Note: the PDK is modified. The flow below ran on IHP SG13G2 with a modified .lib file, in which the cells' delays, pin capacitances and power were randomly rescaled. The results are therefore not those of the original IHP SG13G2. The other PDK files (.lef, .gds, wire RC) are unchanged.

--- src/rtl/sum_readout.sv ---
// Read-out stage for the half-sum / cos-sum accumulators: services READ (float add
// of the two sums) and CLEAR (zero request upstream) once the evaluation pipeline drains.
module sum_readout #(
    parameter int FLT_DATA_WIDTH = 32,
    parameter int N_WIDTH        = 2,
    parameter int STATE_WIDTH    = 3,
    parameter logic [N_WIDTH-1:0] CLEAR = 2'd0,
    parameter logic [N_WIDTH-1:0] GO    = 2'd1,
    parameter logic [N_WIDTH-1:0] READ  = 2'd2
) (
    input  logic                      clk,
    input  logic                      rst,
    input  logic                      clk_en,
    input  logic                      start,
    input  logic [N_WIDTH-1:0]        n,
    input  logic                      pipeline_empty,
    input  logic [FLT_DATA_WIDTH-1:0] half_sum,
    input  logic [FLT_DATA_WIDTH-1:0] cos_sum,
    output logic [FLT_DATA_WIDTH-1:0] result,
    output logic                      done,
    output logic                      clear_sums,
    output logic                      busy
);

    localparam logic [STATE_WIDTH-1:0] S_IDLE       = 3'd0;
    localparam logic [STATE_WIDTH-1:0] S_WAIT_EMPTY = 3'd1;
    localparam logic [STATE_WIDTH-1:0] S_ALIGN      = 3'd2;
    localparam logic [STATE_WIDTH-1:0] S_ADD        = 3'd3;
    localparam logic [STATE_WIDTH-1:0] S_NORM       = 3'd4;

    logic [STATE_WIDTH-1:0]    state, state_nxt;
    logic                      cmd_clear, cmd_clear_nxt;
    logic [FLT_DATA_WIDTH-1:0] op_a, op_b;
    logic [FLT_DATA_WIDTH-1:0] result_nxt;
    logic                      done_nxt, clear_nxt;
    logic                      cap_ops, ld_align, ld_sum;

    // Aligned operands: 24-bit significand plus 3 guard bits, larger magnitude first
    logic [26:0] big_sig, small_sig;
    logic [7:0]  exp_big;
    logic        sign_big, do_sub, special;
    logic [FLT_DATA_WIDTH-1:0] special_val;
    logic [27:0] sum;

    // ---------------- state register ----------------
    always_ff @(posedge clk) begin
        if (rst)
            state <= S_IDLE;
        else if (clk_en)
            state <= state_nxt;
    end

    // ---------------- next-state logic ----------------
    always_comb begin
        state_nxt     = state;
        cmd_clear_nxt = cmd_clear;
        case (state)
            S_IDLE: begin
                if (start) begin
                    case (n)
                        READ: begin
                            state_nxt     = S_WAIT_EMPTY;
                            cmd_clear_nxt = 1'b0;
                        end
                        CLEAR: begin
                            state_nxt     = S_WAIT_EMPTY;
                            cmd_clear_nxt = 1'b1;
                        end
                        GO:      state_nxt = S_IDLE;
                        default: state_nxt = S_IDLE;
                    endcase
                end
            end
            S_WAIT_EMPTY: begin
                if (pipeline_empty)
                    state_nxt = cmd_clear ? S_IDLE : S_ALIGN;
            end
            S_ALIGN: state_nxt = S_ADD;
            S_ADD:   state_nxt = S_NORM;
            S_NORM:  state_nxt = S_IDLE;
            default: state_nxt = S_IDLE;
        endcase
    end

    // ---------------- output / load-enable logic ----------------
    logic [FLT_DATA_WIDTH-1:0] norm_val;

    always_comb begin
        done_nxt   = 1'b0;
        clear_nxt  = 1'b0;
        result_nxt = result;
        cap_ops    = 1'b0;
        ld_align   = 1'b0;
        ld_sum     = 1'b0;
        case (state)
            S_WAIT_EMPTY: begin
                if (pipeline_empty) begin
                    if (cmd_clear) begin
                        clear_nxt  = 1'b1;
                        done_nxt   = 1'b1;
                        result_nxt = '0;
                    end else begin
                        cap_ops = 1'b1;
                    end
                end
            end
            S_ALIGN: ld_align = 1'b1;
            S_ADD:   ld_sum   = 1'b1;
            S_NORM: begin
                result_nxt = norm_val;
                done_nxt   = 1'b1;
            end
            default: ;
        endcase
    end

    assign busy = (state != S_IDLE);

    // ---------------- ALIGN datapath ----------------
    logic        a_zero, b_zero, a_larger;
    logic [30:0] mag_a, mag_b;
    logic [26:0] sig_a, sig_b, sig_l, sig_s, sig_s_sh;
    logic [7:0]  exp_l, exp_s, exp_diff;

    always_comb begin
        // Exponent 0 covers zero and denormals; both are flushed to zero
        a_zero   = (op_a[30:23] == 8'd0);
        b_zero   = (op_b[30:23] == 8'd0);
        mag_a    = a_zero ? 31'd0 : op_a[30:0];
        mag_b    = b_zero ? 31'd0 : op_b[30:0];
        sig_a    = a_zero ? 27'd0 : {1'b1, op_a[22:0], 3'b000};
        sig_b    = b_zero ? 27'd0 : {1'b1, op_b[22:0], 3'b000};
        a_larger = (mag_a >= mag_b);
        sig_l    = a_larger ? sig_a : sig_b;
        sig_s    = a_larger ? sig_b : sig_a;
        exp_l    = a_larger ? mag_a[30:23] : mag_b[30:23];
        exp_s    = a_larger ? mag_b[30:23] : mag_a[30:23];
        exp_diff = exp_l - exp_s;
        sig_s_sh = (exp_diff > 8'd25) ? 27'd0 : (sig_s >> exp_diff);
    end

    // ---------------- NORM datapath ----------------
    logic [4:0]  lz;
    logic [26:0] norm_sig;
    logic [9:0]  norm_exp;
    logic [22:0] mant;

    always_comb begin
        lz = 5'd27;
        for (int i = 0; i < 27; i++)
            if (sum[i]) lz = 5'(26 - i);
        if (sum[27]) begin
            norm_sig = sum[27:1];
            norm_exp = {2'b00, exp_big} + 10'd1;
        end else begin
            norm_sig = sum[26:0] << lz;
            norm_exp = {2'b00, exp_big} - {5'd0, lz};
        end
        mant = 23'(norm_sig[25:0] >> 3);

        if (special)
            norm_val = special_val;
        else if (!norm_sig[26])
            norm_val = '0;                                  // exact cancellation
        else if (norm_exp[9] || norm_exp == 10'd0)
            norm_val = '0;                                  // underflow flushes to +0
        else if (norm_exp >= 10'd255)
            norm_val = {sign_big, 8'hFF, 23'd0};
        else
            norm_val = {sign_big, norm_exp[7:0], mant};
    end

    // ---------------- registers ----------------
    always_ff @(posedge clk) begin
        if (rst) begin
            result      <= '0;
            done        <= 1'b0;
            clear_sums  <= 1'b0;
            cmd_clear   <= 1'b0;
            op_a        <= '0;
            op_b        <= '0;
            big_sig     <= '0;
            small_sig   <= '0;
            exp_big     <= '0;
            sign_big    <= 1'b0;
            do_sub      <= 1'b0;
            special     <= 1'b0;
            special_val <= '0;
            sum         <= '0;
        end else if (clk_en) begin
            result     <= result_nxt;
            done       <= done_nxt;
            clear_sums <= clear_nxt;
            cmd_clear  <= cmd_clear_nxt;
            if (cap_ops) begin
                op_a <= half_sum;
                op_b <= cos_sum;
            end
            if (ld_align) begin
                big_sig   <= sig_l;
                small_sig <= sig_s_sh;
                exp_big   <= exp_l;
                sign_big  <= a_larger ? op_a[31] : op_b[31];
                do_sub    <= op_a[31] ^ op_b[31];
                // Infinity/NaN operands bypass the adder; A takes precedence
                special     <= (op_a[30:23] == 8'hFF) || (op_b[30:23] == 8'hFF);
                special_val <= (op_a[30:23] == 8'hFF) ? op_a : op_b;
            end
            if (ld_sum)
                sum <= do_sub ? ({1'b0, big_sig} - {1'b0, small_sig})
                              : ({1'b0, big_sig} + {1'b0, small_sig});
        end
    end

endmodule

--- config.mk ---
export PLATFORM = ihp-sg13g2
export DESIGN_NAME = sum_readout
export DESIGN_NICKNAME = d
export VERILOG_FILES = /design/src/rtl/sum_readout.sv
export SDC_FILE = /design/constraint.sdc
export NUM_CORES = 1
export LEC_CHECK = 0
export BUFFER_PORTS_ARGS = -buffer_cell sg13g2_buf_2
export CORE_MARGIN = 22
export CORE_UTILIZATION = 40
export DETAILED_ROUTE_END_ITERATION = 8
export GPL_TIMING_DRIVEN = 0
export HOLD_SLACK_MARGIN = 0.05
export LIB_FILES = /design/modified/sg13g2_stdcell_typ_1p20V_25C.lib
export SYNTH_ARGS = -nofsm -noshare
export SYNTH_HDL_FRONTEND = slang
export SYNTH_SLANG_ARGS = --single-unit
--- constraint.sdc ---
create_clock -name clk -period 1.65 [get_ports clk]
set_input_delay 0.165 -clock clk [delete_from_list [all_inputs] [get_ports clk]]
set_output_delay 0.165 -clock clk [all_outputs]
set_load 0.03 [all_outputs]
--- ihp-sg13g2_excerpts/config.mk ---
# From ihp-sg13g2/config.mk (excerpt)
# A value set with ?= is a default, which the design's own settings replace.
export DONT_USE_CELLS += \
sg13g2_lgcp_1 \
sg13g2_sighold \
sg13g2_slgcp_1 \
sg13g2_dfrbp_2
export MIN_ROUTING_LAYER    ?= Metal2
export MAX_ROUTING_LAYER    ?= Metal5
--- ihp-sg13g2_excerpts/tech.lef ---
# From ihp-sg13g2/lef/sg13g2_tech.lef (excerpt)
LAYER Metal2
  TYPE ROUTING ;
  DIRECTION VERTICAL ;
  PITCH 0.48 ;
  WIDTH 0.20 ;
END Metal2
LAYER Metal3
  TYPE ROUTING ;
  DIRECTION HORIZONTAL ;
  PITCH 0.42 ;
  WIDTH 0.20 ;
END Metal3
LAYER Metal4
  TYPE ROUTING ;
  DIRECTION VERTICAL ;
  PITCH 0.48 ;
  WIDTH 0.20 ;
END Metal4
LAYER Metal5
  TYPE ROUTING ;
  DIRECTION HORIZONTAL ;
  PITCH 0.42 ;
  WIDTH 0.20 ;
END Metal5
# From ihp-sg13g2/lef/sg13g2_stdcell.lef (excerpt)
SITE CoreSite
  CLASS CORE ;
  SIZE 0.48 BY 3.78 ;
END CoreSite
--- ihp-sg13g2_excerpts/setRC.tcl ---
# From ihp-sg13g2/setRC.tcl (excerpt)
# kohm/um and pF/um, for estimates until the routed wires are extracted.
set_layer_rc -layer Metal2 -resistance 2.53519E-03 -capacitance 1.69121E-04
set_layer_rc -layer Metal3 -resistance 1.54329E-03 -capacitance 1.82832E-04
set_layer_rc -layer Metal4 -resistance 6.31424E-04 -capacitance 1.66454E-04
set_layer_rc -layer Metal5 -resistance 6.84051E-04 -capacitance 8.57431E-05
set_wire_rc -signal -resistance 2.07259E-03 -capacitance 1.73072E-04
set_wire_rc -clock -resistance 2.48603E-03 -capacitance 1.44812E-04
--- ihp-sg13g2_excerpts/modified/cells.lib ---
/* Modified .lib (not the original IHP SG13G2 values) */
/* An excerpt, not the whole library; the values are the modified ones that the flow read. Cells:
   for some kinds of gate, the type with the most total area after synthesis of the first run. It
   also covers part of the worst setup path after layout of the first run. Delay tables are given
   for some arcs of that path, cut to the rows and columns near its slews and loads. Of an arc's
   conditions, only those that set its delay on the path are kept. Further tables are examples, with
   their first few index points only. Everything else is left out. */
/* /design/modified/sg13g2_stdcell_typ_1p20V_25C.lib (modified) */
library (sg13g2_stdcell_typ_1p20V_25C) {
  delay_model : table_lookup;
  capacitive_load_unit (1,pf);
  leakage_power_unit : "1pW";
  time_unit : "1ns";
  voltage_unit : "1V";
  nom_voltage : 1.2;
  power_lut_template (POWER_7x7ds1) {
    variable_1 : input_transition_time;
    variable_2 : total_output_net_capacitance;
  }
  lu_table_template (TIMING_DELAY_7x7ds1) {
    variable_1 : input_net_transition;
    variable_2 : total_output_net_capacitance;
  }
  power_lut_template (passive_POWER_7x1ds1) {
    variable_1 : input_transition_time;
  }
  cell (sg13g2_a21oi_1) {
    area : 9.072;
    cell_leakage_power : 149.965;
    pin (Y) {
      direction : "output";
      function : "!((A1*A2)+B1)";
    }
    pin (A1) {
      direction : "input";
      capacitance : 0.00301392;
    }
    pin (A2) {
      direction : "input";
      capacitance : 0.00304949;
    }
    pin (B1) {
      direction : "input";
      capacitance : 0.00287829;
    }
  }
  cell (sg13g2_a221oi_1) {
    area : 14.5152;
    pin (Y) {
      direction : "output";
      function : "!((A1*A2)+(B1*B2)+C1)";
      timing () {
        related_pin : "A2";
        timing_sense : negative_unate;
        timing_type : combinational;
        when : "(A1 * B1 * !B2 * !C1)";
        cell_rise (TIMING_DELAY_7x7ds1) {
          index_1 ("0.0186, 0.0966");
          index_2 ("0.001, 0.0234");
          values ( \
            "0.073545, 0.197333", \
            "0.0923106, 0.216878" \
          );
        }
      }
    }
    pin (A1) {
      direction : "input";
      capacitance : 0.00296655;
    }
    pin (A2) {
      direction : "input";
      capacitance : 0.00300247;
    }
    pin (B1) {
      direction : "input";
      capacitance : 0.00292453;
    }
    pin (B2) {
      direction : "input";
      capacitance : 0.00302059;
    }
    pin (C1) {
      direction : "input";
      capacitance : 0.0028559;
    }
  }
  cell (sg13g2_and2_1) {
    area : 9.072;
    cell_leakage_power : 253.202;
    pin (X) {
      direction : "output";
      function : "(A*B)";
      timing () {
        related_pin : "A";
        timing_sense : positive_unate;
        timing_type : combinational;
        cell_rise (TIMING_DELAY_7x7ds1) {
          index_1 ("0.0186, 0.0966, 0.174");
          index_2 ("0.001, 0.0234");
          values ( \
            "0.0404415, 0.0824", \
            "0.0600772, 0.102629", \
            "0.0729627, 0.116019" \
          );
        }
      }
    }
    pin (A) {
      direction : "input";
      capacitance : 0.0019832;
    }
    pin (B) {
      direction : "input";
      capacitance : 0.00197817;
    }
  }
  cell (sg13g2_buf_1) {
    area : 7.2576;
    cell_leakage_power : 167.682;
    pin (X) {
      direction : "output";
      function : "A";
      internal_power () {
        related_pin : "A";
        rise_power (POWER_7x7ds1) {
          index_1 ("0.0186, 0.0966, 0.174");
          index_2 ("0.001, 0.0234, 0.039");
          values ( \
            "0.00760018, 0.00814548, 0.00813147", \
            "0.00723926, 0.00768622, 0.00778836", \
            "0.00728978, 0.00761767, 0.00762913" \
          );
        }
      }
    }
    pin (A) {
      direction : "input";
      capacitance : 0.00194652;
    }
  }
  cell (sg13g2_buf_2) {
    area : 9.072;
    pin (X) {
      direction : "output";
      function : "A";
      timing () {
        related_pin : "A";
        timing_sense : positive_unate;
        timing_type : combinational;
        cell_rise (TIMING_DELAY_7x7ds1) {
          index_1 ("0.0186, 0.0966, 0.174");
          index_2 ("0.001, 0.0468");
          values ( \
            "0.0364444, 0.0820313", \
            "0.0607805, 0.10707", \
            "0.0765265, 0.123779" \
          );
        }
      }
    }
    pin (A) {
      direction : "input";
      capacitance : 0.00225256;
    }
  }
  cell (sg13g2_dfrbpq_1) {
    area : 48.9888;
    cell_leakage_power : 852.562;
    pin (Q) {
      direction : "output";
      function : "IQ";
    }
    pin (CLK) {
      direction : "input";
      capacitance : 0.00240962;
      internal_power () {
        rise_power (passive_POWER_7x1ds1) {
          index_1 ("0.0186, 0.0966, 0.174");
          values ( \
            "0.0154655, 0.0149247, 0.0149617" \
          );
        }
      }
    }
    pin (D) {
      direction : "input";
      capacitance : 0.00123507;
    }
    pin (RESET_B) {
      direction : "input";
      capacitance : 0.00442539;
    }
    ff (IQ,IQN) {
      clear : "RESET_B'";
      clocked_on : "CLK";
      next_state : "D";
    }
  }
  cell (sg13g2_dfrbpq_2) {
    area : 50.8032;
    pin (Q) {
      direction : "output";
      function : "IQ";
      timing () {
        related_pin : "CLK";
        timing_sense : non_unate;
        timing_type : rising_edge;
        cell_fall (TIMING_DELAY_7x7ds1) {
          index_1 ("0.0186, 0.0966");
          index_2 ("0.001, 0.0468");
          values ( \
            "0.083398, 0.114585", \
            "0.102186, 0.133337" \
          );
        }
      }
    }
    pin (CLK) {
      direction : "input";
      capacitance : 0.00241778;
    }
    pin (D) {
      direction : "input";
      capacitance : 0.00123825;
    }
    pin (RESET_B) {
      direction : "input";
      capacitance : 0.00446373;
    }
    ff (IQ,IQN) {
      clear : "RESET_B'";
      clocked_on : "CLK";
      next_state : "D";
    }
  }
  cell (sg13g2_inv_1) {
    area : 5.4432;
    cell_leakage_power : 104.585;
    pin (Y) {
      direction : "output";
      function : "!(A)";
      timing () {
        related_pin : "A";
        timing_sense : negative_unate;
        timing_type : combinational;
        cell_rise (TIMING_DELAY_7x7ds1) {
          index_1 ("0.0186, 0.0966");
          index_2 ("0.001, 0.0234, 0.039");
          values ( \
            "0.0193308, 0.0798031, 0.120449", \
            "0.0374434, 0.119736, 0.162001" \
          );
        }
      }
    }
    pin (A) {
      direction : "input";
      capacitance : 0.00192119;
    }
  }
  cell (sg13g2_mux2_1) {
    area : 18.144;
    cell_leakage_power : 315.314;
    pin (X) {
      direction : "output";
      function : "(!S*A0)+(S*A1)";
      timing () {
        related_pin : "S";
        timing_sense : negative_unate;
        timing_type : combinational;
        when : "(A0 * !A1)";
        cell_rise (TIMING_DELAY_7x7ds1) {
          index_1 ("0.0186, 0.0966");
          index_2 ("0.001, 0.0234");
          values ( \
            "0.0970721, 0.155235", \
            "0.125045, 0.183296" \
          );
        }
      }
    }
    pin (A0) {
      direction : "input";
      capacitance : 0.00197419;
    }
    pin (A1) {
      direction : "input";
      capacitance : 0.00204807;
    }
    pin (S) {
      direction : "input";
      capacitance : 0.00358572;
    }
  }
  cell (sg13g2_nand2_1) {
    area : 7.2576;
    cell_leakage_power : 107.244;
    pin (Y) {
      direction : "output";
      function : "!(A*B)";
      internal_power () {
        related_pin : "B";
        rise_power (POWER_7x7ds1) {
          index_1 ("0.0186, 0.0966");
          index_2 ("0.001, 0.0234");
          values ( \
            "0.00251278, 0.00270283", \
            "0.00231626, 0.00252747" \
          );
        }
      }
    }
    pin (A) {
      direction : "input";
      capacitance : 0.00213559;
    }
    pin (B) {
      direction : "input";
      capacitance : 0.00220381;
    }
  }
  cell (sg13g2_nand2_2) {
    area : 10.8864;
    pin (Y) {
      direction : "output";
      function : "!(A*B)";
      timing () {
        related_pin : "B";
        timing_sense : negative_unate;
        timing_type : combinational;
        cell_fall (TIMING_DELAY_7x7ds1) {
          index_1 ("0.0186, 0.0966");
          index_2 ("0.001, 0.0468");
          values ( \
            "0.0221363, 0.0879021", \
            "0.0378546, 0.112301" \
          );
        }
      }
    }
    pin (A) {
      direction : "input";
      capacitance : 0.0041378;
    }
    pin (B) {
      direction : "input";
      capacitance : 0.00422772;
    }
  }
  cell (sg13g2_nor2_1) {
    area : 7.2576;
    cell_leakage_power : 160.872;
    pin (Y) {
      direction : "output";
      function : "!(A+B)";
    }
    pin (A) {
      direction : "input";
      capacitance : 0.00307109;
    }
    pin (B) {
      direction : "input";
      capacitance : 0.00294825;
    }
  }
  cell (sg13g2_nor2b_2) {
    area : 12.7008;
    pin (Y) {
      direction : "output";
      function : "!(A+!B_N)";
      timing () {
        related_pin : "B_N";
        timing_sense : positive_unate;
        timing_type : combinational;
        cell_rise (TIMING_DELAY_7x7ds1) {
          index_1 ("0.0966, 0.174");
          index_2 ("0.001, 0.0468, 0.078");
          values ( \
            "0.0594578, 0.128585, 0.174527", \
            "0.0723333, 0.141865, 0.187789" \
          );
        }
      }
    }
    pin (A) {
      direction : "input";
      capacitance : 0.00572837;
    }
    pin (B_N) {
      direction : "input";
      capacitance : 0.00270727;
    }
  }
  cell (sg13g2_o21ai_1) {
    area : 9.072;
    cell_leakage_power : 279.874;
    pin (Y) {
      direction : "output";
      function : "!((A1+A2)*B1)";
      timing () {
        related_pin : "A2";
        timing_sense : negative_unate;
        timing_type : combinational;
        cell_rise (TIMING_DELAY_7x7ds1) {
          index_1 ("0.0186, 0.0966");
          index_2 ("0.001, 0.0234");
          values ( \
            "0.0485416, 0.179582", \
            "0.0729548, 0.209153" \
          );
        }
      }
    }
    pin (A1) {
      direction : "input";
      capacitance : 0.00310183;
    }
    pin (A2) {
      direction : "input";
      capacitance : 0.00307335;
    }
    pin (B1) {
      direction : "input";
      capacitance : 0.00295286;
    }
  }
  cell (sg13g2_or2_1) {
    area : 9.072;
    cell_leakage_power : 201.066;
    pin (X) {
      direction : "output";
      function : "(A+B)";
    }
    pin (A) {
      direction : "input";
      capacitance : 0.00209844;
    }
    pin (B) {
      direction : "input";
      capacitance : 0.00195255;
    }
  }
  cell (sg13g2_or4_1) {
    area : 14.5152;
    pin (X) {
      direction : "output";
      function : "(A+B+C+D)";
      timing () {
        related_pin : "A";
        timing_sense : positive_unate;
        timing_type : combinational;
        cell_fall (TIMING_DELAY_7x7ds1) {
          index_1 ("0.0186, 0.0966");
          index_2 ("0.001, 0.0234, 0.039");
          values ( \
            "0.134154, 0.19677, 0.226336", \
            "0.153007, 0.215608, 0.245691" \
          );
        }
      }
    }
    pin (A) {
      direction : "input";
      capacitance : 0.00219967;
    }
    pin (B) {
      direction : "input";
      capacitance : 0.00212258;
    }
    pin (C) {
      direction : "input";
      capacitance : 0.00209473;
    }
    pin (D) {
      direction : "input";
      capacitance : 0.00202495;
    }
  }
  cell (sg13g2_tiehi) {
    area : 7.2576;
    cell_leakage_power : 76.0666;
    pin (L_HI) {
      direction : "output";
      function : "1";
    }
  }
  cell (sg13g2_xnor2_1) {
    area : 14.5152;
    cell_leakage_power : 483.022;
    pin (Y) {
      direction : "output";
      function : "!(A^B)";
      timing () {
        related_pin : "A";
        timing_sense : non_unate;
        timing_type : combinational;
        cell_rise (TIMING_DELAY_7x7ds1) {
          index_1 ("0.0186, 0.0966");
          index_2 ("0.001, 0.0234, 0.039");
          values ( \
            "0.0429729, 0.147268, 0.218314", \
            "0.0647309, 0.172681, 0.244014" \
          );
        }
      }
    }
    pin (A) {
      direction : "input";
      capacitance : 0.00556557;
    }
    pin (B) {
      direction : "input";
      capacitance : 0.00503743;
    }
  }
}
(results with the modified .lib)
Word-level counts from Yosys, hierarchy flattened:

Cells that the tools add are included.

* add/sub/neg operators: 5
* order comparisons: 3
* eq/ne operators: 10
* shifts and indexed selects: 2
* mux-type cells: 63
* bitwise operators: 1
* reduce and logical (&&, ||, !) cells: 17

Operators by type and width (count)
* 32-bit 2-to-1 mux: 6
* 27-bit 2-to-1 mux: 6
* 5-bit 2-to-1 mux: 26
* 31-bit 2-to-1 mux: 3
* 32-bit one-hot mux with 2 select lines: 1
* 31-bit >= comparator: 1
* 27-bit by 27-bit adder with 28-bit output: 1
* 28-bit 2-to-1 mux: 1
* 27-bit by 27-bit subtractor with 28-bit output: 1
* 27-bit by 5-bit left shift with 27-bit output: 1
* 27-bit by 8-bit >> shifter with 27-bit output: 1
* 8-bit == test, second input constant: 2
* 8-bit zero test: 2
* 8-bit 2-to-1 mux: 2
* 3-bit one-hot mux with 4 select lines: 1
* 1-bit 2-to-1 mux: 11
* 10-bit by 8-bit >= comparator with 1-bit output, second input constant: 1
* 10-bit zero test: 1
* 10-bit 2-to-1 mux: 1
* 8-bit by 1-bit adder with 9-bit output, second input constant: 1
* 8-bit by 5-bit subtractor with 9-bit output: 1
* 8-bit by 5-bit > comparator with 1-bit output, second input constant: 1
* 4-bit AND reduction: 2
* 8-bit subtractor: 1
* 17 further kinds: 26

* register bits: 227
* input port bits: 71
* output and inout bits: 35
* word-level logic and storage cells: 116

Longest topological paths before layout:

Gate-level depths: netlist of the first run.

* depth after elaboration: 35
* mapped depth: 27
* mapped depth without buffers: 17

Worst setup path after synthesis of the first run:

OpenSTA, ideal clock, no wires.

* path kind: register -> register
* start point: register op_a[24]
* end point: register small_sig[20]
* setup time: 0.059 ns
* arrival: 1.645 ns
* required time: 1.591 ns
* setup slack: -0.054 ns
* stages on the path, launching flop included: 28
* buffers on the path: 10
* period minus slack after synthesis: 1.704 ns
* cells stage by stage: dfrbpq_1 buf_4 or4_1 buf_4 or2_1 buf_2 and2_1 buf_1 a22oi_1 o21ai_1 o21ai_1 o21ai_1 a21o_2 a21oi_2 buf_8 mux2_1 buf_4 nor4_2 or4_1 or2_1 buf_2 nand4_1 buf_2 a221oi_1 buf_2 buf_8 nand3_1 a21oi_1

* word-level cells in the longest chain between the ends: 7
* elaborated cells on any way between the ends: 11
* those cells by class: 1 x add/sub; 2 x order compare; 1 x shift; 6 x mux; 1 x reduce/logical

Ends and longest elaborated chain
* from (decl): line 33 `logic [FLT_DATA_WIDTH-1:0] op_a, op_b;`
* from (signal assigned): line 196 `op_a <= half_sum;`
* 8-bit zero test: line 127 `a_zero = (op_a[30:23] == 8'd0);`
* 31-bit 2-to-1 mux: line 129 `mag_a = a_zero ? 31'd0 : op_a[30:0];`
* 31-bit >= comparator: line 133 `a_larger = (mag_a >= mag_b);`
* 8-bit 2-to-1 mux, on equally long branches: line 136, 137
* 8-bit subtractor: line 138 `exp_diff = exp_l - exp_s;`
* 27-bit by 8-bit >> shifter with 27-bit output or 8-bit by 5-bit > comparator with 1-bit output (tied branches): line 139 `sig_s_sh = (exp_diff > 8'd25) ? 27'd0 : (sig_s >> exp_diff);`
* 27-bit 2-to-1 mux *: line 139
* to (signal assigned): line 201 `small_sig <= sig_s_sh;`
* to (decl): line 39 `logic [26:0] big_sig, small_sig;`

Mark *: on every way between the ends. The rest lies on a longest branch, timed or not.
A chain may end at the register's enable or synchronous reset.

Worst setup path after layout of the first run:

* start point: register op_a[23]
* end point: register small_sig[5]

Same word-level chain as after synthesis.

Use of the excerpt's cells after synthesis of the first run:

Cells by type
* dfrbpq_1: count 224, area 10973.5 um2
* nand2_1: count 330, area 2395.0 um2
* buf_1: count 322, area 2336.9 um2
* nor2_1: count 316, area 2293.4 um2
* a21oi_1: count 225, area 2041.2 um2
* mux2_1: count 104, area 1887.0 um2
* o21ai_1: count 157, area 1424.3 um2
* xnor2_1: count 62, area 899.9 um2
* a221oi_1: count 40, area 580.6 um2
* and2_1: count 61, area 553.4 um2
* buf_2: count 40, area 362.9 um2
* inv_1: count 64, area 348.4 um2
* or2_1: count 36, area 326.6 um2
* or4_1: count 10, area 145.2 um2
* nor2b_2: count 1, area 12.7 um2
* nand2_2: count 1, area 10.9 um2
* tiehi: count 1, area 7.3 um2
* other types (21): count 560, area 7031.6 um2
* total: count 2554, area 33630.7 um2

Slew, load and delay along the final worst setup path of the first run:

Extracted parasitics: loads include the wires, and delays are computed at the effective capacitance, not at the whole load.

* path kind: register -> register
* launch clock arrival: 0.1553 ns

Arcs
* dfrbpq_2: pins CLK -> Q, transitions rise -> fall, wire delay to the input 0.0000 ns, input transition 0.0147 ns, fanout 2, load 0.0133 pF, arc delay 0.0908 ns, arrival at the output 0.2461 ns
* or4_1: pins A -> X, transitions fall -> fall, wire delay to the input 0.0002 ns, input transition 0.0168 ns, fanout 1, load 0.0211 pF, arc delay 0.1894 ns, arrival at the output 0.4357 ns
* buf_8: pins A -> X, transitions fall -> fall, wire delay to the input 0.0006 ns, input transition 0.0752 ns, fanout 2, load 0.0291 pF, arc delay 0.0648 ns, arrival at the output 0.5012 ns
* buf_16: pins A -> X, transitions fall -> fall, wire delay to the input 0.0009 ns, input transition 0.0180 ns, fanout 8, load 0.0429 pF, arc delay 0.0456 ns, arrival at the output 0.5476 ns
* o21ai_1: pins A2 -> Y, transitions fall -> rise, wire delay to the input 0.0003 ns, input transition 0.0153 ns, fanout 2, load 0.0081 pF, arc delay 0.0890 ns, arrival at the output 0.6368 ns
* buf_2: pins A -> X, transitions rise -> rise, wire delay to the input 0.0000 ns, input transition 0.0922 ns, fanout 2, load 0.0073 pF, arc delay 0.0658 ns, arrival at the output 0.7026 ns
* nand2_2: pins A -> Y, transitions rise -> fall, wire delay to the input 0.0001 ns, input transition 0.0192 ns, fanout 1, load 0.0044 pF, arc delay 0.0234 ns, arrival at the output 0.7261 ns
* a221oi_1: pins A2 -> Y, transitions fall -> rise, wire delay to the input 0.0000 ns, input transition 0.0169 ns, fanout 2, load 0.0094 pF, arc delay 0.1193 ns, arrival at the output 0.8454 ns
* nor2b_2: pins B_N -> Y, transitions rise -> rise, wire delay to the input 0.0001 ns, input transition 0.1109 ns, fanout 1, load 0.0074 pF, arc delay 0.0716 ns, arrival at the output 0.9171 ns
* a21oi_2: pins A2 -> Y, transitions rise -> fall, wire delay to the input 0.0001 ns, input transition 0.0251 ns, fanout 1, load 0.0037 pF, arc delay 0.0303 ns, arrival at the output 0.9475 ns
* o21ai_1: pins A2 -> Y, transitions fall -> rise, wire delay to the input 0.0000 ns, input transition 0.0271 ns, fanout 1, load 0.0099 pF, arc delay 0.1035 ns, arrival at the output 1.0510 ns
* a21o_2: pins A1 -> X, transitions rise -> rise, wire delay to the input 0.0002 ns, input transition 0.1069 ns, fanout 2, load 0.0125 pF, arc delay 0.0912 ns, arrival at the output 1.1424 ns
* [3 not listed]
* mux2_1: pins S -> X, transitions fall -> rise, wire delay to the input 0.0006 ns, input transition 0.0186 ns, fanout 1, load 0.0106 pF, arc delay 0.1219 ns, arrival at the output 1.4000 ns
* buf_8: pins A -> X, transitions rise -> rise, wire delay to the input 0.0002 ns, input transition 0.0490 ns, fanout 6, load 0.0382 pF, arc delay 0.0553 ns, arrival at the output 1.4554 ns
* nor4_2: pins D -> Y, transitions rise -> fall, wire delay to the input 0.0001 ns, input transition 0.0211 ns, fanout 1, load 0.0029 pF, arc delay 0.0135 ns, arrival at the output 1.4691 ns
* or4_1: pins A -> X, transitions fall -> fall, wire delay to the input 0.0000 ns, input transition 0.0234 ns, fanout 2, load 0.0099 pF, arc delay 0.1600 ns, arrival at the output 1.6292 ns
* buf_1: pins A -> X, transitions fall -> fall, wire delay to the input 0.0002 ns, input transition 0.0449 ns, fanout 1, load 0.0076 pF, arc delay 0.0521 ns, arrival at the output 1.6814 ns
* nor2_2: pins A -> Y, transitions fall -> rise, wire delay to the input 0.0001 ns, input transition 0.0216 ns, fanout 2, load 0.0174 pF, arc delay 0.0454 ns, arrival at the output 1.7269 ns
* buf_8: pins A -> X, transitions rise -> rise, wire delay to the input 0.0004 ns, input transition 0.0514 ns, fanout 2, load 0.0120 pF, arc delay 0.0495 ns, arrival at the output 1.7768 ns
* nand2_2: pins B -> Y, transitions rise -> fall, wire delay to the input 0.0001 ns, input transition 0.0137 ns, fanout 1, load 0.0120 pF, arc delay 0.0367 ns, arrival at the output 1.8135 ns
* buf_8: pins A -> X, transitions fall -> fall, wire delay to the input 0.0002 ns, input transition 0.0302 ns, fanout 5, load 0.0387 pF, arc delay 0.0529 ns, arrival at the output 1.8666 ns
* nor3_2: pins C -> Y, transitions fall -> rise, wire delay to the input 0.0004 ns, input transition 0.0191 ns, fanout 1, load 0.0053 pF, arc delay 0.0336 ns, arrival at the output 1.9006 ns
* o21ai_1: pins A1 -> Y, transitions rise -> fall, wire delay to the input 0.0000 ns, input transition 0.0364 ns, fanout 1, load 0.0157 pF, arc delay 0.0963 ns, arrival at the output 1.9970 ns
* o21ai_1: pins A2 -> Y, transitions fall -> rise, wire delay to the input 0.0004 ns, input transition 0.0893 ns, fanout 1, load 0.0066 pF, arc delay 0.1043 ns, arrival at the output 2.1018 ns

* arrival: 2.1018 ns
* required time: 1.7368 ns
* setup slack: -0.3651 ns

(results with the modified .lib)
==> results of run 1 <==
## worst reg2reg max path, stage delays in order (launching register included)
cell and delay [ns]:
sg13g2_dfrbpq_2 0.09, sg13g2_or4_1 0.19, sg13g2_buf_8 0.07, sg13g2_buf_16 0.05, sg13g2_o21ai_1 0.09, sg13g2_buf_2 0.07, sg13g2_nand2_2 0.02, sg13g2_a221oi_1 0.12
sg13g2_nor2b_2 0.07, sg13g2_a21oi_2 0.03, sg13g2_o21ai_1 0.10, sg13g2_a21o_2 0.09, sg13g2_buf_2 0.05, sg13g2_a21oi_2 0.03, sg13g2_buf_8 0.05, sg13g2_mux2_1 0.12
sg13g2_buf_8 0.06, sg13g2_nor4_2 0.01, sg13g2_or4_1 0.16, sg13g2_buf_1 0.05, sg13g2_nor2_2 0.05, sg13g2_buf_8 0.05, sg13g2_nand2_2 0.04, sg13g2_buf_8 0.05
sg13g2_nor3_2 0.03, sg13g2_o21ai_1 0.10, sg13g2_o21ai_1 0.10
## what timing repair did
| action | CTS | global route |
|---|---|---|
| hold buffers | 0 | 0 |
| gates cloned | 0 | 0 |
| gates resized for setup | 251 | 100 |
| setup buffers | 250 | 87 |
| setup endpoints to repair | 94 | 81 |
| pin swaps | 197 | 157 |
## placed cells by master, fill, tap and decap left out, types with 20 or more instances in the layout
cell type        Yosys  final
sg13g2_inv_1        64     60
sg13g2_buf_8         5     50
sg13g2_nor2b_1      45     42
sg13g2_o21ai_1     157    157
sg13g2_tiehi         1    224
sg13g2_a21o_1       23     21
sg13g2_mux2_1      104    101
sg13g2_a21oi_1     225    198
sg13g2_dfrbpq_1    224    208
sg13g2_buf_2        40    191
sg13g2_xnor2_1      62     62
sg13g2_nand2_1     330    313
sg13g2_a221oi_1     40     40
sg13g2_xor2_1       20     20
sg13g2_nor2_1      316    304
sg13g2_nor3_1      106     89
sg13g2_a22oi_1      76     76
sg13g2_buf_1       322    613
sg13g2_and2_1       61     59
sg13g2_or2_1        36     36
sg13g2_buf_16        0     64
sg13g2_nand4_1      49     49
sg13g2_nand3_1      69     69
sg13g2_mux4_1       37     37
sg13g2_a21oi_2       2     29
sg13g2_nand2b_1     43     42
## Yosys cell counts, types with 12 or more instances
master and n:
sg13g2_nand2_1 330, sg13g2_buf_1 322, sg13g2_nor2_1 316, sg13g2_a21oi_1 225, sg13g2_dfrbpq_1 224, sg13g2_o21ai_1 157
sg13g2_nor3_1 106, sg13g2_mux2_1 104, sg13g2_a22oi_1 76, sg13g2_nand3_1 69, sg13g2_inv_1 64, sg13g2_xnor2_1 62
sg13g2_and2_1 61, sg13g2_nand4_1 49, sg13g2_nor2b_1 45, sg13g2_nand2b_1 43, sg13g2_a221oi_1 40, sg13g2_buf_2 40
sg13g2_mux4_1 37, sg13g2_or2_1 36, sg13g2_a21o_1 23, sg13g2_buf_4 21, sg13g2_xor2_1 20, sg13g2_nor4_1 18
sg13g2_or3_1 12
## final cells by class
cell class                 count  area [sq um]  share of cell area
clock inverter                 1          18.1            0.000421
multi-input combinational   1877         19700               0.456
inverter                      64           359             0.00833
sequential                   224         11000               0.255
timing repair buffer         552          5410               0.125
clock buffer                  43          1880              0.0435
buffer                       337          3180              0.0736
tie                          224          1630              0.0377
## routing by layer
layer	share of wire	vias to the layer above	track usage
Metal1	-	10200	-
Metal2	0.47	9873	0.286
Metal3	0.41	1403	0.176
Metal4	0.11	39	0.0209
Metal5	0.0020	-	0
## report_power, final
| group | total, uW | internal [uW] | switching (uW) |
|---|---|---|---|
| clock | 6500 | 4860 | 1640 |
| sequential | 10400 | 10400 | 12.4 |
| combinational | 2330 | 1410 | 911 |
## metrics by stage
stage | instances | hold WS [ns]
final | 3322 | 0.108
after global routing | 3322 | 0.0757
after CTS | 3284 | 0.0722
after detailed placement | 3042 | 0.149
after global placement | 2880 | 0.150
after floorplan | 2777 | 0.137
## path summary, 6_finish.rpt
kind,cells past startpoint,to,slack (ns)
worst max-delay path,26,small_sig[5],-0.37
worst min register to register,2,special_val[17],0.15
worst min-delay path,3,op_b[27],0.11
worst max register to register,26,small_sig[5],-0.37
## state kept, by name, indices dropped and copies added, names as in the netlist, 3 cells and up
| register | count |
|---|---|
| op_a | 32 |
| op_b | 32 |
| result | 32 |
| special_val | 32 |
| sum | 28 |
| small_sig | 27 |
| big_sig | 24 |
| exp_big | 8 |
| state | 3 |
## logic make-up (layout without fill, tap and decap cells)
kind of cell              count (synthesis)  in the layout
AOI/OAI and AO/OA                       524            524
xor gates and xnor gates                 82             82
buffers and inverters                   452            997
DFF                                     224            224
muxes                                   141            141
other                                     1            224
and+or+nand+nor                        1130           1130
==> metrics.cfg, run 1 <==
[run_status]
outcome=finished with violations
violations=setup timing

[power]
finalPower_uw=19200
power.leakage_uw=3.77
power.density_cell_area_nw_per_um2=446
worst_vdd_rail_ir_drop_v=0.0203

[route]
drcViolationCount=0
antenna_violating_nets_post_route=0
finalWirelength_um=104000
post_drt_wl_per_cell_um=31.3
route.metal3.wl_um=43000
drt_first_iter_violations=1897
drt_pass1_iterations=5
metal2Wirelength_um=49200
metal4RoutedLength_um=11400
viasPerCell=6.46
vias=21500

[worst_setup_path]
timing.critical_path.from=op_a[23]
crit_path_frequent_cell=sg13g2_buf_8
arrival_ns=2.10
cp_top_family=compound AO/OA/AOI/OAI gates
worst_path_largest_cell_delay_ns=0.19
crit_buf_inv=9
timing.critical_path.from_type=flip-flop
end_kind=flip-flop
crit-reg2reg-launch=op_a[23]
critical_path_peak_fanout=8
cp_slowest_cell=sg13g2_or4_1
worstSetupPathType=reg2reg
required_ns=1.74

[synth]
synthMuxAreaShare=0.0980
seq_cells_post_synth=224
ys_seq_area_frac=0.326
ys_warn_count=1
synthXorXnorAreaFrac=0.0354
synthesized_area_fraction_occupied_by_ao_oa_aoi_and_oai_cells=0.155
post_synth.cell_area_avg_sq_um=13.2
synth_comb_area_leader=simple AND/OR/NAND/NOR gates
dominant_cells_by_area_after_synthesis=sg13g2_dfrbpq_1 33%, sg13g2_nand2_1 7.1%, sg13g2_buf_1 6.9%, sg13g2_nor2_1 6.8%, sg13g2_a21oi_1 6.1%
ys.flop_type=sg13g2_dfrbpq_1
synth_top_cell_by_area=sg13g2_dfrbpq_1
syn_area_sq_um=33600
synth_top_area_share=0.326
synth_simple_gate_area_frac=0.282
ys_types=38
synthesis.instances=2554

[sta]
timing_worst_slew_pin_value_ns=0.304
max_fclk_ghz=0.496
clock_skew_ns=0.00841
final_hold_viol_count=0
setup-violations-final=68
timing.final.crit_share=1.22
fanout_violations=0
final_critical_path_setup_slack_ns=-0.365
relSlewSlack=0.879
timing.final.max_slew_violations=0
layout_min_cycle_time_ns=2.02
unrepaired_setup_endpoints_after_global_routing=true
finalSetupTns_ns=-11.92

[cells_and_area]
area_growth_syn_to_layout_pct=28.3
stdcell_area_sq_um=43100
drive_above_1_share=0.135
finish.net_count=3389
antenna_diode_count=0
layout.filler_cells=4806
utilization=0.519

[die]
floorplan.initialDensity=0.404
core-area_sq_um=83200
chipHeight_um=334
floorplan.die.width_um=334
ioPinCount=106
tapcell.inserted=0
die_area_sq_um=112000
row_count=76

[cts]
htree_num_levels=3
clkTransAtPathRegs_ns=0.02
cts_tree=built
clock_tree.root_cell=sg13g2_buf_16
cts_inserted_buffers=38
clock_latency_ns=0.16
clock_sinks=224
ctsLongestPathBuffers=3

[place]
place_area_sq_um=37500
io_buffer_count=103
pre_cts_slack_ns=-0.860
dp.final_hpwl_um=80700
placer_congestion_estimate=0.571

[global_route]
grtUsageTotal=0.117
grt_max_degree=11
number_of_global_route_vias_before_repair=20500
first_pass_grt_wire_length_um=151000
antenna_found_initial=0
grt_remaining_overflow=0

[worst_hold_path]
worst_hold_path_type=in2reg
worstHoldStart=cos_sum[27]

[job]
maxCapViolCount=0

Note: power is estimated with default switching activity, not from simulation.
==> run 2: changes to the inputs <==
Settings changed: ABC_CLOCK_PERIOD_IN_PS from default to 1650, CORE_MARGIN 22 to 24, TNS_END_PERCENT from default to 30.
(results with the modified .lib)
==> metrics.cfg, run 2 (synthesized netlist as in run 1, its figures left out) <==
[sta]
timing_worst_slew_pin_value_ns=0.264
final_hold_viol_count=0
relSlewSlack=0.895
max_fclk_ghz=0.493
setup-violations-final=75
fanout_violations=0
timing.final.crit_share=1.23
layout_min_cycle_time_ns=2.03
unrepaired_setup_endpoints_after_global_routing=true
final_critical_path_setup_slack_ns=-0.379
timing.final.max_slew_violations=0
clock_skew_ns=0.0119

[cts]
clock_latency_ns=0.16
clkTransAtPathRegs_ns=0.02
cts_tree=built
htree_num_levels=2
cts-hold-fix-buffers=0
clock_sinks=224
ctsLongestPathBuffers=3
clock_tree.root_cell=sg13g2_buf_16
cts_inserted_buffers=33

[worst_setup_path]
timing.critical_path.from_type=flip-flop
crit_path_frequent_cell=sg13g2_buf_8
critical_path_cell_count=29
crit_buf_inv=12
cp_slowest_cell=sg13g2_or4_1
required_ns=1.75
reg2reg_depth=29
arrival_ns=2.12
worstSetupPathType=reg2reg
reg2reg_setup_slack_ns=-0.38
end_kind=flip-flop
crit-reg2reg-launch=op_b[24]
cp_top_family=buffers and inverters
worst_r2r_endpoint=small_sig[4]
worst_path_largest_cell_delay_ns=0.18
critical_path_peak_fanout=8

[run_status]
violations=setup timing
outcome=finished with violations

[power]
power.density_cell_area_nw_per_um2=439
power.net_switching_uw=2420
clock_power_share=0.299
comb_power_share=0.124
cell_internal_pwr_uw=15700
fraction_of_power_spent_switching_nets=0.134
power.leakage_uw=3.87
worst_vdd_rail_ir_drop_v=0.0156
pwr-share-seq=0.576

[route]
viasPerCell=6.45
drt_pass1_iterations=5
drcViolationCount=0
post_drt_wl_per_cell_um=31.1
antenna_violating_nets_post_route=0
finalWirelength_um=98900
drt_first_iter_violations=1683
vias=20500

[cells_and_area]
layout.filler_cells=4993
most-common-layout-cells=519 x sg13g2_buf_1, 319 x sg13g2_nand2_1, 302 x sg13g2_nor2_1
antenna_diode_count=0
finalNonFillerCells=3180
finish.net_count=3253
area_growth_syn_to_layout_pct=22.3
drive_above_1_share=0.118
layout.cells.most_common=sg13g2_buf_1
stdcell_area_sq_um=41100

[place]
place_area_sq_um=37400
placer_congestion_estimate=0.541
dp.final_hpwl_um=80600
io_buffer_count=103
numPlacedInstances=3043

[global_route]
number_of_global_route_vias_before_repair=19500
antenna_found_initial=0
grt_max_degree=11
grt_remaining_overflow=0
grtUsageTotal=0.109
first_pass_grt_wire_length_um=144000

[die]
chipHeight_um=338
die_area_sq_um=114000
row_count=76
core-area_sq_um=83300
floorplan.die.width_um=338
floorplan.initialDensity=0.404
ioPinCount=106
tapcell.inserted=0

[worst_hold_path]
worstHoldStart=half_sum[30]
worst_hold_path_type=in2reg
min_delay_path_depth=3
worstHoldEndpoint=op_a[30]

[job]
maxCapViolCount=0

## run 2: area by class of cell
cell class | count | area, sq um | share of cell area
timing repair buffer | 400 | 3900 | 0.0949
multi-input combinational | 1877 | 19600 | 0.476
clock buffer | 33 | 1500 | 0.0364
tie | 224 | 1630 | 0.0395
buffer | 358 | 3200 | 0.0777
inverter | 64 | 352 | 0.00856
sequential | 224 | 11000 | 0.267
## run 2: worst max path at each step
stage                     startpoint             to  slack [ns]
final                       op_b[24]   small_sig[4]       -0.38
after CTS                   op_a[30]  small_sig[23]       -0.33
after floorplan             op_a[29]   small_sig[0]       -0.05
after global routing        op_b[24]  small_sig[25]       -0.48
after detailed placement    op_a[29]   small_sig[6]       -0.83
after global placement      op_a[29]    big_sig[19]       -0.35
## run 2: power by group through the flow
| stage | clock [uW] | sequential [uW] | combinational [uW] |
|---|---|---|---|
| floorplan | 0 | 10500 | 1210 |
| global placement | 0 | 10500 | 1520 |
| detailed placement | 0 | 10500 | 1630 |
| CTS | 5410 | 10400 | 1990 |
| global route | 5600 | 10400 | 2360 |
| finish | 5410 | 10400 | 2240 |
## run 2: tightest hold or removal path: stages
cell and delay (ns):
sg13g2_buf_2 0.04, sg13g2_nand2_1 0.02, sg13g2_a21oi_1 0.03
## run 2: per-layer routing
layer   up-vias  routed length (um)  global-route usage
Metal4       30                9010              0.0120
Metal1     9876                   -                   -
Metal2     9448               47100               0.265
Metal3     1172               42500               0.170
Metal5        -                 216            0.000542
## run 2: per-stage QoR
stage	hold WS, ns	total power, uW	setup slack, ns	TNS [ns]	util
6_report	0.105	18100	-0.379	-14.26	0.494
5_1_grt	0.0780	18400	-0.475	-22.31	0.494
4_1_cts	0.0577	17800	-0.331	-11.66	0.482
3_5_place_dp	0.149	12100	-0.834	-38.16	0.449
3_3_place_gp	0.151	12000	-0.350	-16.89	0.435
2_1_floorplan	0.137	11700	-0.0511	-0.351	-
## run 2: timing repair
action,4_1_cts,5_1_grt
gates cloned,0,0
hold endpoints to repair,0,0
resized for setup,183,83
setup buffers,54,80
endpoints found under the setup margin,94,91
pin swaps,115,93
==> run 3: changes to the inputs <==
Settings changed: ABC_CLOCK_PERIOD_IN_PS 1650 to 2080, CORE_ASPECT_RATIO from default to 0.6, CTS_CLUSTER_DIAMETER from default to 60.
Clock period 1.65 ns to 2.08 ns, I/O delays scaled along.
(results with the modified .lib)
==> metrics.cfg, run 3 (synthesized netlist as in run 1, its figures left out) <==
[run_status]
outcome=finished with violations
violations=setup timing

[global_route]
top_usage_layer=Metal2
first_pass_grt_wire_length_um=151000
grt_remaining_overflow=0
antenna_found_initial=0
grt_max_degree=11
groute.layer.metal3.usage=0.213
number_of_global_route_vias_before_repair=19900
grtUsageTotal=0.115
grt.metal4_usage=0.00591
grt_util_metal2=0.228

[sta]
timing.final.crit_share=1.09
setup-violations-final=30
unrepaired_setup_endpoints_after_global_routing=true
fanout_violations=0
fin_worst_hold_slack_ns=0.145
final_hold_viol_count=0
timing.final.max_slew_violations=0
clock_skew_ns=0.00575
finalSetupTns_ns=-3.22
final_critical_path_setup_slack_ns=-0.186
relSlewSlack=0.874
max_fclk_ghz=0.441
timing_worst_slew_pin_value_ns=0.317
layout_min_cycle_time_ns=2.27

[place]
dp.final_hpwl_um=86300
numPlacedInstances=3043
io_buffer_count=103
placer_congestion_estimate=0.592
pre_cts_slack_ns=-0.601

[cts]
ctsLongestPathBuffers=3
htree_num_levels=3
clock_sinks=224
clkTransAtPathRegs_ns=0.01
clock_tree.root_cell=sg13g2_buf_16
cts_tree=built
clock_latency_ns=0.16
cts_inserted_buffers=42
cts-hold-fix-buffers=0

[route]
vias=19800
drt_first_iter_violations=1329
finalWirelength_um=104000
viasPerCell=6.29
post_drt_wl_per_cell_um=33.1
drt_pass1_iterations=5
drcViolationCount=0
antenna_violating_nets_post_route=0

[die]
chipHeight_um=273
ioPinCount=106
core-area_sq_um=82000
floorplan.initialDensity=0.410
tapcell.inserted=0
die_area_sq_um=115000
row_count=58
floorplan.die.width_um=422

[worst_setup_path]
critical_path_peak_fanout=6
worstSetupPathType=reg2reg
required_ns=2.18
timing.critical_path.from_type=flip-flop
arrival_ns=2.36
end_kind=flip-flop

[cells_and_area]
antenna_diode_count=0
most-common-layout-cells=479 x sg13g2_buf_1, 327 x sg13g2_nand2_1, 313 x sg13g2_nor2_1
layout.cells.most_common=sg13g2_buf_1
area_growth_syn_to_layout_pct=21.3
drive_above_1_share=0.102
finish.net_count=3197
finalNonFillerCells=3147

[job]
maxCapViolCount=0

[power]
worst_vdd_rail_ir_drop_v=0.0169
finalPower_uw=16100
power.density_cell_area_nw_per_um2=394
power.leakage_uw=3.79

[worst_hold_path]
worst_hold_path_type=in2reg

==> run 3: per-stage QoR <==
| stage | instance area (sq um) | util |
|---|---|---|
| 2_1_floorplan | 35300 | - |
| 3_3_place_gp | 36200 | 0.441 |
| 3_5_place_dp | 37400 | 0.456 |
| 4_1_cts | 40500 | 0.494 |
| 5_1_grt | 40800 | 0.498 |
| 6_report | 40800 | 0.498 |
==> run 3: cell type report <==
class                      count  area [sq um]
inverter                      64           348
buffer                       374          3100
tie                          224          1630
multi-input combinational   1877         19300
clock buffer                  53          2260
fill                        4903         41200
clock inverter                12           116
sequential                   224         11000
timing repair buffer         319          3060
==> run 3: critical path: stages (launching register included) <==
cell and delay (ns):
sg13g2_dfrbpq_2 0.09, sg13g2_or4_1 0.21, sg13g2_buf_8 0.07, sg13g2_buf_16 0.04, sg13g2_o21ai_1 0.06, sg13g2_buf_2 0.06, sg13g2_nand4_1 0.07, sg13g2_a221oi_1 0.10
sg13g2_buf_2 0.07, sg13g2_nor2b_2 0.05, sg13g2_a21oi_2 0.03, sg13g2_o21ai_1 0.17, sg13g2_a21o_2 0.12, sg13g2_a21oi_2 0.05, sg13g2_mux2_1 0.12, sg13g2_buf_8 0.05
sg13g2_nor4_2 0.08, sg13g2_o21ai_1 0.10, sg13g2_nand4_1 0.06, sg13g2_nand4_1 0.08, sg13g2_buf_4 0.07, sg13g2_buf_2 0.05, sg13g2_nand2_1 0.04, sg13g2_buf_2 0.07
sg13g2_nand4_1 0.21, sg13g2_a21oi_1 0.07
==> run 3: path summary, 6_finish.rpt <==
kind              depth (start not counted)              end  slack, ns       startpoint
setup / recovery                         25    small_sig[16]      -0.19         op_a[26]
hold / removal                            3          op_a[9]       0.14      half_sum[9]
setup reg to reg                         25    small_sig[16]      -0.19         op_a[26]
hold reg to reg                           2  special_val[10]       0.15  special_val[10]
==> run 3: power by group <==
part	internal, uW	total (uW)	switching, uW
registers	8250	8260	8.44
clock network	4660	6180	1520
logic	899	1630	734
total	13800	16100	2260
==> run 3: repair_timing <==
action | CTS | global route
pin swaps | 54 | 43
setup endpoints to repair | 58 | 73
resized for setup | 89 | 48
setup buffers | 48 | 17
==> run 3: layer usage <==
| layer | wire length [um] | share of wire |
|---|---|---|
| Metal2 | 42900 | 0.41 |
| Metal3 | 52600 | 0.51 |
| Metal4 | 5150 | 0.049 |
| Metal5 | 3410 | 0.033 |
